## config.mk

```make
export PLATFORM = asap7
export DESIGN_NAME = counter_down_timer
export DESIGN_NICKNAME = d
export VERILOG_FILES = /design/src/rtl/counter_down_timer.sv
export SDC_FILE = /design/constraint.sdc
export NUM_CORES = 1
export LEC_CHECK = 0
export BUFFER_PORTS_ARGS = -buffer_cell BUFx2_ASAP7_75t_R
export CAP_MARGIN = 20
export CELL_PAD_IN_SITES_DETAIL_PLACEMENT = 1
export CELL_PAD_IN_SITES_GLOBAL_PLACEMENT = 1
export CORE_MARGIN = 1
export CORE_UTILIZATION = 43
export CORNER = WC
export DETAILED_ROUTE_END_ITERATION = 12
export HOLD_SLACK_MARGIN = 5.0
export PLACE_DENSITY_LB_ADDON = 0.1
export SYNTH_ARGS = -nofsm -noshare
export SYNTH_HDL_FRONTEND = slang
export SYNTH_SLANG_ARGS = --single-unit
```

## constraint.sdc

```tcl
# times in ps, capacitances in fF
create_clock -name clk -period 560 [get_ports clk]
set_clock_uncertainty 5 [all_clocks]
set_input_delay 84 -clock clk [delete_from_list [all_inputs] [get_ports clk]]
set_output_delay 84 -clock clk [all_outputs]
set_load 10 [all_outputs]
```

## src/rtl/counter_down_timer.sv

```systemverilog
// ----------------------------------------------------------------------------
// counter_down_timer
//   Loadable down-counter / timer. A start value is loaded, the counter
//   decrements on enabled cycles, and a one-cycle tc pulse marks the edge on
//   which the count reaches zero. In one-shot mode the block then parks in
//   DONE; in periodic mode it reloads the start value on the next enabled
//   edge, giving one tc pulse every (reload value + 1) enabled cycles.
//
// Ports
//   clk          system clock, all state updates on the rising edge
//   clr          asynchronous active-high reset
//   load         synchronous load strobe (wins over en)
//   load_val     start / reload value, unsigned
//   en           count enable
//   auto_reload  1 = periodic, 0 = one-shot; sampled every edge
//   counter      current count value (registered)
//   busy         high while in RUN (registered)
//   tc           terminal-count pulse, one cycle wide (registered)
//   done         high while in DONE (registered)
// ----------------------------------------------------------------------------
module counter_down_timer #(
    parameter int N = 3
) (
    input  logic         clk,
    input  logic         clr,
    input  logic         load,
    input  logic [N-1:0] load_val,
    input  logic         en,
    input  logic         auto_reload,
    output logic [N-1:0] counter,
    output logic         busy,
    output logic         tc,
    output logic         done
);

    typedef enum logic [1:0] {
        IDLE = 2'd0,
        RUN  = 2'd1,
        DONE = 2'd2
    } state_t;

    localparam logic [N-1:0] ONE = {{(N-1){1'b0}}, 1'b1};

    state_t       state;
    logic [N-1:0] reload_reg;

    // busy and done are written alongside state so they stay registered
    // copies of the state decode rather than combinational outputs.
    // NOTE: every register here uses non-blocking assignment so all updates
    // in this block see the pre-edge values of counter/state.
    always_ff @(posedge clk or posedge clr) begin
        if (clr) begin
            state      <= IDLE;
            counter    <= '0;
            reload_reg <= '0;
            busy       <= 1'b0;
            tc         <= 1'b0;
            done       <= 1'b0;
        end else begin
            // tc is a pulse: only the 1 -> 0 decrement edge raises it.
            tc <= 1'b0;

            if (load) begin
                counter    <= load_val;
                reload_reg <= load_val;
                if (load_val != '0) begin
                    state <= RUN;
                    busy  <= 1'b1;
                    done  <= 1'b0;
                end else begin
                    // A zero load has nothing to count: finish without tc.
                    state <= DONE;
                    busy  <= 1'b0;
                    done  <= 1'b1;
                end
            end else if (state == RUN && en) begin
                if (counter > ONE) begin
                    counter <= counter - ONE;
                end else if (counter == ONE) begin
                    counter <= '0;
                    tc      <= 1'b1;
                    if (!auto_reload) begin
                        state <= DONE;
                        busy  <= 1'b0;
                        done  <= 1'b1;
                    end
                end else if (auto_reload) begin
                    // Zero in RUN only happens in periodic mode: the extra
                    // enabled cycle spent at zero makes the period reload+1.
                    counter <= reload_reg;
                end else begin
                    // Periodic mode was abandoned while sitting at zero.
                    state <= DONE;
                    busy  <= 1'b0;
                    done  <= 1'b1;
                end
            end
            // IDLE, DONE, and RUN with en=0 hold everything except tc.
        end
    end

endmodule

```

* Word-level counts from Yosys, hierarchy flattened
Cells that the tools add are included.
** Operators by class
- Add/sub/neg operators :: 1
- $lt $le $gt $ge :: 1
- Equal/unequal tests :: 4
- Muxes and demuxes :: 24
- Reduce and logical (&&, ||, !) cells :: 6
** Operators with widths (number)
- $mux 3 :: 5
- $mux 1 :: 14
- $mux 2 :: 5
- $ne 2x2->1 const B :: 2
- $reduce_bool 4->1 :: 1
- $eq 3x1->1 const B :: 1
- $gt 3x1->1 const B :: 1
- $reduce_and 3->1 :: 1
- $reduce_bool 3->1 :: 1
- $sub 3x1->3 const B :: 1
- $eq 2x1->1 const B :: 1
- $reduce_and 2->1 :: 1
- $reduce_bool 2->1 :: 1
- $logic_and 1x1->1 :: 1
** Storage, ports and cells
- Register bits :: 11
- Bits of input ports :: 8
- Output and inout port bits :: 6
- Logic and storage cells :: 42

* Logic depth before layout (Yosys ltp)
Gate-level depths: netlist of run 1.
- Word-level depth :: 5
- Depth in mapped cells :: 5
- Depth with buffers taken out :: 4

* Worst setup path before layout of run 1
Ideal clock, no wire load.
- Path type :: reg-to-reg
- From :: register state[0]
- To :: register counter[2]
- Library setup time :: 36.1 ps
- Arrival :: 357.2 ps
- Path slack :: 161.7 ps
- Cell stages (with the launch flop) :: 5
- Buffers on the path :: 0
- Clock period less this slack :: 398.3 ps
- Cells stage by stage :: DFFASRHQNx1 INVx1 AND5x1 AND3x1 AO221x1
** On the way
- Cells in the longest elaborated chain, start to end :: 4
** RTL lines
- start, declared :: RTL line 44 : state_t state;
- start signal, assigned :: RTL line 53 : state <= IDLE;
- start signal, assigned :: RTL line 67 : state <= RUN;
- start signal, assigned :: RTL line 72 : state <= DONE;
- $eq 2x1->1 :: RTL line 76 : end else if (state == RUN && en) begin
- $logic_and 1x1->1 :: RTL line 76
- $reduce_bool 2->1 (no line)
- $reduce_and 2->1 (no line)
- end signal, assigned :: RTL line 64 : counter <= load_val;
- end signal, assigned :: RTL line 78 : counter <= counter - ONE;
- end signal, assigned :: RTL line 90 : counter <= reload_reg;
- end, declared :: RTL line 30 : output logic [N-1:0] counter,
No other way between the ends.
A chain may end at the register's enable or synchronous reset.

* Worst setup path after layout of run 1
- From :: register counter[1]
- To :: output counter[1]
No word-level cell between the ends.

==> results of run 1 <==
how the worst max path moves through the flow:
stage	endpoint	slack, ps	cells past startpoint
finish	counter[1]	186	2
global route	counter[1]	179	2
CTS	counter[1]	189	2
detailed placement	counter[1]	240	4
global placement	counter[2]	241	4
floorplan	counter[2]	162	4
per-layer routing:
metal	vias to the layer above	wire [microns]
M7	-	0
M6	0	0
M5	0	11
M4	12	12
M3	42	71
M2	312	51
M1	224	-
layout make-up:
cell class	instances	share of cell area, %
sequential	9	35.1
multi-input combinational	32	33.2
timing repair buffer	13	9.76
tap	30	9.01
inverter	11	5.86
tie	9	4.05
clock buffer	4	3.00
metrics by stage:
stage               hold WS [ps]  setup slack [ps]  instances
floorplan                   80.5               162         63
global placement            94.6               241        104
detailed placement          96.0               240        104
global route                46.1               179        108
finish                      45.2               186        108
CTS                         45.2               189        108
cells by family after synthesis:
| family | after synthesis | share of synthesized area [%] |
|---|---|---|
| simple gates | 18 | 23.7 |
| compound gates | 14 | 19.2 |
| buf+inv | 13 | 11.1 |
| flops | 9 | 45.4 |
| other cells | 1 | 0.583 |
cells in the mapped netlist (all sizes together):
cell | n | area [sq um]
OAI21 | 1 | 0.117
NOR2 | 2 | 0.175
DFFASRHQN | 9 | 3.41
OR3 | 1 | 0.0875
INV | 11 | 0.569
OA21 | 5 | 0.510
AO21 | 5 | 0.437
OA211 | 2 | 0.233
BUF | 2 | 0.262
AND5 | 3 | 0.350
AO221 | 1 | 0.146
NAND3 | 1 | 0.160
AND3 | 3 | 0.262
OR2 | 1 | 0.0875
OR4 | 1 | 0.102
OR5 | 1 | 0.117
NAND2 | 5 | 0.437
TIEHI | 1 | 0.0437
power groups by stage:
stage / clock network (mW) / registers (mW) / logic (mW)
3_3_place_gp: 0 / 0.0168 / 0.0143
4_1_cts: 0.0110 / 0.0165 / 0.0144
2_1_floorplan: 0 / 0.0164 / 0.0126
3_5_place_dp: 0 / 0.0168 / 0.0144
6_report: 0.0109 / 0.0166 / 0.0144
5_1_grt: 0.0116 / 0.0167 / 0.0149
==> impl_metrics.csv, run 1 <==
group,metric,value,unit
outcome,status,"finished, final reports clean",
synth,postSynthAreaPerCell,0.137,sq um
layout,nFillCells,132,
layout,nets,87,
setup_path,worstPathArrival,285,ps
sta,hold_viol_final,0,
layout,regArea,3.41,sq um
pwr,p_seq_share,39.6,%
pwr,power_frac_clock,26.0,%
detailed_routing,drc,0,
sta,drv_slew,0,
sta,rsz0062_at_grt,"no",
setup_path,r2r-end,"counter[2]",
detailed_routing,final_antenna_net_count,0,
floorplanning,dieHeight,6.18,microns
setup_path,startpoint,"counter[1]",
floorplanning,std_cell_rows,15,
place,dp_hpwl,115,microns
layout,multi_input_area,3.22,sq um
setup_path,crit_chain,"INVx4, BUFx2",
sta,fin_crit,374,ps
floorplanning,dieArea,38.2,sq um
layout,area_growth,29.3,%
synth,synthDistinctLibCells,21,
setup_path,endpoint_kind,"output pin",
floorplanning,core,16.6,sq um
setup_path,startpoint_type,"flop",
layout,final_area,9.71,sq um
synth,syn_inst,55,
clock_network,post_cts_resized,0,
pwr,irDropWorstVdd,1100,uV
clock_network,tritoncts,"built",
sta,period_share,66.7,%
setup_path,path_class,"flop to output pin",
layout,drive_gt1_share,37.2,%
setup_path,slowest_stage,"DFFASRHQNx1",
place,place.gp.congestion,0.497,
flow_run,maxCapViolations,0,
sta,worst_pin_slew,122,ps
layout,final_common_cell,"BUFx2",
place,dpl-instance-area,9.42,sq um
clock_network,cts_buffers,3,
sta,slew_headroom,61.9,%
clock_network,clkTransAtPathRegs,29,ps
layout,utilization,58.4,%
pwr,switchingPower,0.0169,mW
floorplanning,dieWidth,6.18,microns
layout,n_antenna_cell,0,
setup_path,r2r-start,"state[0]",
detailed_routing,post_drt_wl_per_cell,1.35,microns
detailed_routing,drt_first_pass_iters,2,
clock_network,root_buffer,"BUFx2",
synth,syn_area,7.51,sq um
synth,ys_warn_count,1,
pwr,leakage,77.6,nW
sta,fin_setup_tns,0,ps
global_routing,grt_use_m4,1.87,%
setup_path,cp_top_family,"flip-flops",
floorplanning,initial_core_util,45.2,%
setup_path,ff2ff_path_depth,4,
global_routing,grt_overflow_total,0,
clock_network,postCtsSetupRepairBufs,0,
sta,max_clock_freq,2680,MHz
setup_path,crit_buf_inv,2,
detailed_routing,vias,590,
clock_network,cts_buffer_depth,2,
setup_path,crit_path_max_fanout,7,
setup_path,max_stage_delay,139,ps
clock_network,holdBufCountCts,0,
pwr,p_comb_share,34.4,%
clock_network,insertion_delay,58,ps
synth,synth_seq_cells,9,
worst_hold_path,hp-class,"input port to async pin",
pwr,p_total,0.0418,mW
synth,yosysSeqAreaShare,45.4,%
pwr,swShare,40.4,%
global_routing,grt_pass1_vias,600,
pwr,p_int,0.0249,mW
layout,final_cell_mix,"BUFx2 (17), DFFASRHQNx1 (9), TIEHIx1 (9), INVx1 (7)",
detailed_routing,post_drt_via_cell_ratio,5.46,
setup_path,worstPathRequired,471,ps
setup_path,r2r_slack,232,ps
pwr,p_per_area,4310,nW/um^2
detailed_routing,wl,146,microns
global_routing,grt_max_degree,11,
global_routing,grt_use_m3,10.5,%
global_routing,grt_use_total,5.43,%
place,port_buffers,13,
global_routing,m2_usage,10.7,%
clock_network,cts_sinks,9,
detailed_routing,drt_first_iter_violations,8,
floorplanning,ios,14,
sta,setup_viol,0,
clock_network,h-tree-depth,1,
global_routing,busiest_layer,"M2",
global_routing,grt_pass1_wl,243,microns
Power figures use the tool's default switching activity.
==> run 2, diff against run 1 <==
ABC_AREA = 1   (was not set)
CORE_UTILIZATION = 41   (was 43)
clock period = 390 ps   (was 560 ps; I/O delays follow)
==> run 2 against run 1 <==
Global-route usage fell by 0.60 points; critical endpoint is now counter[0]; register-to-register slack got worse by 160 ps; utilization fell by 2.7 points; total power rose by 110%; die area rose by 15%; combinational power rose to 3.1 times the previous value; sequential share of layout area fell by 4.3 points; worst setup slack got worse by 150 ps; design area rose by 14%; first-iteration DRC count fell by 50%; synthesized cell count rose by 20%.
==> impl_metrics.csv, run 2 <==
group,metric,value,unit
sta,fin_crit,352,ps
global_routing,grt_use_m4,1.96,%
layout,n_antenna_cell,0,
clock_network,clkTransAtPathRegs,28,ps
detailed_routing,vias,581,
clock_network,post_cts_resized,0,
detailed_routing,final_antenna_net_count,0,
global_routing,grt_use_total,4.83,%
synth,synth_top_cell_area_share,38.7,%
synth,syn_area,8.81,sq um
layout,nets,99,
synth,synthFlopType,"DFFASRHQNx1",
global_routing,busiest_layer,"M2",
synth,postSynthAreaPerCell,0.133,sq um
clock_network,h-tree-depth,1,
global_routing,m2_usage,9.99,%
place,placed_cells,118,
pwr,p_per_area,7930,nW/um^2
pwr,leakage,90.4,nW
layout,final_cell_mix,"BUFx2 (18), INVx1 (12), DFFASRHQNx1 (9), TIEHIx1 (9), NAND2x1 (8)",
synth,synthDistinctLibCells,22,
sta,hold_viol_final,0,
floorplanning,ios,14,
detailed_routing,drt_first_pass_iters,2,
synth,synth_most_common_cell,"INVx1",
clock_network,cts_buffers,3,
detailed_routing,routedLengthm2,59,microns
clock_network,cts_buffer_depth,2,
synth,synthArstFlopShare,100,%
layout,area_growth,25.5,%
clock_network,cts_sinks,9,
clock_network,insertion_delay,56,ps
setup_path,path_class,"flop to output pin",
sta,fin_setup_tns,0,ps
sta,rsz0062_at_grt,"no",
floorplanning,dieWidth,6.63,microns
synth,ys_warn_count,1,
synth,synth_area_leader_cell,"DFFASRHQNx1",
outcome,status,"finished, final reports clean",
synth,ys_top_cells_by_area,"DFFASRHQNx1 (39%), NAND2x1 (7.9%), OAI21x1 (7.9%)",
clock_network,holdBufCountCts,0,
detailed_routing,post_drt_via_cell_ratio,4.76,
sta,max_clock_freq,2840,MHz
floorplanning,dieHeight,6.63,microns
detailed_routing,wl,147,microns
sta,slew_headroom,62.1,%
layout,final_cells,122,
detailed_routing,drt_first_iter_violations,4,
flow_run,maxCapViolations,0,
setup_path,startpoint_type,"flop",
place,port_buffers,13,
global_routing,grt_use_m3,9.51,%
global_routing,grt_pass1_vias,620,
floorplanning,std_cell_rows,16,
sta,setup_viol,0,
layout,drive_gt1_share,33.3,%
sta,whs,20.8,ps
layout,final_common_cell,"BUFx2",
sta,drv_slew,0,
synth,yosysSeqAreaShare,38.7,%
setup_path,crit_path_max_fanout,6,
synth,synth_seq_cells,9,
pwr,irDropWorstVdd,2910,uV
sta,period_share,90.4,%
synth,synthTopCellsByCount,"INVx1 (12), DFFASRHQNx1 (9), NAND2x1 (8), OAI21x1 (6)",
global_routing,grt_max_degree,13,
clock_network,root_buffer,"BUFx2",
synth,syn_inst,66,
floorplanning,initial_core_util,44.4,%
setup_path,worstPathRequired,327,ps
setup_path,worstPathArrival,289,ps
detailed_routing,route.m4.wl,7,microns
floorplanning,core,19.8,sq um
floorplanning,dieArea,44.0,sq um
place,place.gp.congestion,0.488,
detailed_routing,post_drt_wl_per_cell,1.20,microns
setup_path,endpoint_kind,"output pin",
place,dp_hpwl,127,microns
detailed_routing,dr_wl_m3,71,microns
global_routing,grt_overflow_total,0,
clock_network,tritoncts,"built",
detailed_routing,drc,0,
global_routing,grt_pass1_wl,259,microns
sta,worst_pin_slew,121,ps
worst_hold_path,hp-class,"input port to async pin",
clock_network,postCtsSetupRepairBufs,0,
[run 2: kinds of logic (layout without fill, tap and decap cells)]
logic type | after synthesis | after routing | synth area share, %
simple gates | 26 | 26 | 32.0
buf+inv | 16 | 32 | 11.3
compound gates | 14 | 14 | 17.5
flops | 9 | 9 | 38.7
other cells | 1 | 9 | 0.497
[run 2: cell type report]
type | count | area [sq um]
Fill cell | 160 | 8.78
Multi-Input combinational cell | 40 | 4.36
Sequential cell | 9 | 3.41
Timing Repair Buffer | 14 | 1.02
Tap cell | 32 | 0.933
Inverter | 14 | 0.642
Tie cell | 9 | 0.394
Clock buffer | 4 | 0.292
[run 2: metrics by stage]
stage | power, mW | instance area, sq um | setup WS [ps] | util [%]
after floorplan | 0.0661 | 9.16 | 87.6 | -
after global placement | 0.0730 | 10.8 | 62.8 | 54.3
after detailed placement | 0.0732 | 10.8 | 55.7 | 54.3
after CTS | 0.0885 | 11.1 | 35.3 | 55.7
after global routing | 0.0916 | 11.1 | 24.9 | 55.7
final | 0.0876 | 11.1 | 37.6 | 55.7
[run 2: critical path: stages (launching register included)]
cell	delay, ps
DFFASRHQNx1	135
INVx2	32
BUFx2	65
[run 2: power breakdown]
part | internal, mW | total, mW | switching (mW)
clock | 0.00806 | 0.0153 | 0.00728
sequential | 0.0224 | 0.0276 | 0.00520
combinational | 0.0154 | 0.0447 | 0.0292
total | 0.0458 | 0.0876 | 0.0417
[run 2: final timing paths]
check                               from       endpoint  slack (ps)  depth (start not counted)
min reg2reg                reload_reg[0]  reload_reg[0]          79                          1
max                           counter[0]     counter[0]          38                          2
max reg2reg                   counter[1]           done          76                          4
min                                  clr  reload_reg[0]          21                          2
max in group asynchronous            clr       state[0]         328                          2
min in group clk             load_val[1]  reload_reg[1]          26                          3
[run 2: routing by layer]
metal / part of all wire (%) / vias up
M7: 0 / -
M6: 0 / 0
M5: 5.4 / 0
M4: 4.8 / 11
M3: 48 / 20
M2: 40 / 308
M1: - / 242
==> run 3, diff against run 2 <==
ABC_AREA = 0   (was 1)
CORE_UTILIZATION = 40   (was 41)
TNS_END_PERCENT = 20   (was not set)
==> run 3 against run 2 <==
Design area fell by 12%; total power fell by 31%; count of clock-buffer cells in the layout unchanged; sequential power is 13% lower; final cell count shrank 11%; combinational power fell by 53%; wire length grew 6.8%; critical path depth unchanged; sequential share of layout area is 4.2 points higher; global-route usage rose by 0.58 points; via count fell by 1.9%; utilization rose by 0.55 points.
==> impl_metrics.csv, run 3 (synthesis gave the netlist of run 1 again) <==
group,metric,value,unit
setup_path,path_class,"flop to output pin",
detailed_routing,drt_first_pass_iters,3,
clock_network,postCtsSetupRepairBufs,0,
clock_network,h-tree-depth,1,
setup_path,r2r-start,"counter[1]",
setup_path,worstPathArrival,282,ps
sta,fin_crit,346,ps
clock_network,insertion_delay,58,ps
setup_path,crit_path_max_fanout,6,
pwr,leakage,78.0,nW
floorplanning,std_cell_rows,15,
layout,n_antenna_cell,0,
detailed_routing,drt_first_iter_violations,11,
global_routing,grt_max_degree,11,
layout,nFillCells,141,
clock_network,cts_sinks,9,
floorplanning,ios,14,
detailed_routing,wl,157,microns
place,dpl-instance-area,9.43,sq um
setup_path,startpoint,"counter[2]",
layout,final_area,9.72,sq um
layout,area_growth,29.5,%
detailed_routing,post_drt_via_cell_ratio,5.28,
sta,drv_slew,0,
outcome,status,"finished, final reports clean",
clock_network,cts_buffers,3,
floorplanning,initial_core_util,43.5,%
flow_run,maxCapViolations,0,
sta,hold_viol_final,0,
pwr,p_total,0.0604,mW
layout,final_common_cell,"BUFx2",
setup_path,startpoint_type,"flop",
clock_network,post_cts_resized,0,
detailed_routing,final_antenna_net_count,0,
layout,drive_gt1_share,38.5,%
sta,layout_setup_ws,44.2,ps
worst_hold_path,hp-class,"input port to async pin",
global_routing,grt_overflow_total,0,
sta,worst_pin_slew,121,ps
detailed_routing,post_drt_wl_per_cell,1.45,microns
place,port_buffers,13,
detailed_routing,drc,0,
global_routing,grt_pass1_wl,267,microns
pwr,p_per_area,6210,nW/um^2
detailed_routing,vias,570,
setup_path,endpoint_kind,"output pin",
clock_network,cts_buffer_depth,2,
sta,period_share,88.7,%
floorplanning,core,17.3,sq um
sta,slew_headroom,62.1,%
place,dp_hpwl,124,microns
floorplanning,dieHeight,6.33,microns
setup_path,worstPathRequired,327,ps
clock_network,clkTransAtPathRegs,29,ps
floorplanning,dieArea,40.1,sq um
sta,rsz0062_at_grt,"no",
layout,final_cell_mix,"BUFx2 (17), DFFASRHQNx1 (9), TIEHIx1 (9), INVx1 (6)",
sta,fin_setup_tns,0,ps
floorplanning,dieWidth,6.33,microns
sta,setup_viol,0,
clock_network,tritoncts,"built",
place,dp_worst_setup_slack,71.4,ps
place,place.gp.congestion,0.488,
layout,nets,87,
clock_network,holdBufCountCts,0,
global_routing,grt_use_total,5.41,%
pwr,irDropWorstVdd,1590,uV
setup_path,ff2ff_path_depth,4,
clock_network,root_buffer,"BUFx2",
global_routing,grt_pass1_vias,614,
sta,max_clock_freq,2890,MHz
==> run 3: final timing paths <==
path / to / slack (ps)
setup / recovery: counter[2] / 44
max in group asynchronous: done / 329
setup reg to reg: counter[1] / 70
min in group clk: reload_reg[2] / 33
hold / removal: counter[2] / 20
hold reg to reg: reload_reg[2] / 95
==> run 3: layout make-up <==
cell class	count	area, sq um	area share (%)
flip-flops and latches	9	3.41	35.1
multi-input cells	32	3.22	33.1
repair buffers	13	0.948	9.75
well taps	30	0.875	9.00
inverters	11	0.583	6.00
tie cells	9	0.394	4.05
clock buffers	4	0.292	3.00
==> run 3: worst max-delay path, cell delays in order (launching register included) <==
cell         delay (ps)
DFFASRHQNx1         132
INVx2                28
BUFx2                63
==> run 3: per-stage QoR <==
| step | hold WS, ps | utilization, % | std cells |
|---|---|---|---|
| floorplan | 55.0 | - | 63 |
| global placement | 90.0 | 54.6 | 104 |
| detailed placement | 90.5 | 54.6 | 104 |
| CTS | 21.5 | 56.3 | 108 |
| global route | 20.9 | 56.3 | 108 |
| finish | 19.9 | 56.3 | 108 |
==> run 3: power breakdown <==
| group | leakage (nW) | internal [mW] | switching (mW) |
|---|---|---|---|
| registers | 21.9 | 0.0200 | 0.00383 |
| clock network | 3.77 | 0.00806 | 0.00766 |
| logic | 52.3 | 0.00762 | 0.0131 |
| total | 78.0 | 0.0357 | 0.0246 |
==> run 3: layer usage <==
metal  up-vias  routed length (microns)  global-route usage (%)
M3          30                       80                    10.9
M7           -                        0                       0
M2         304                       52                    9.91
M5           0                        8                    2.95
M4          12                       14                    2.89
M1         224                        -                       -
M6           0                        0                       0
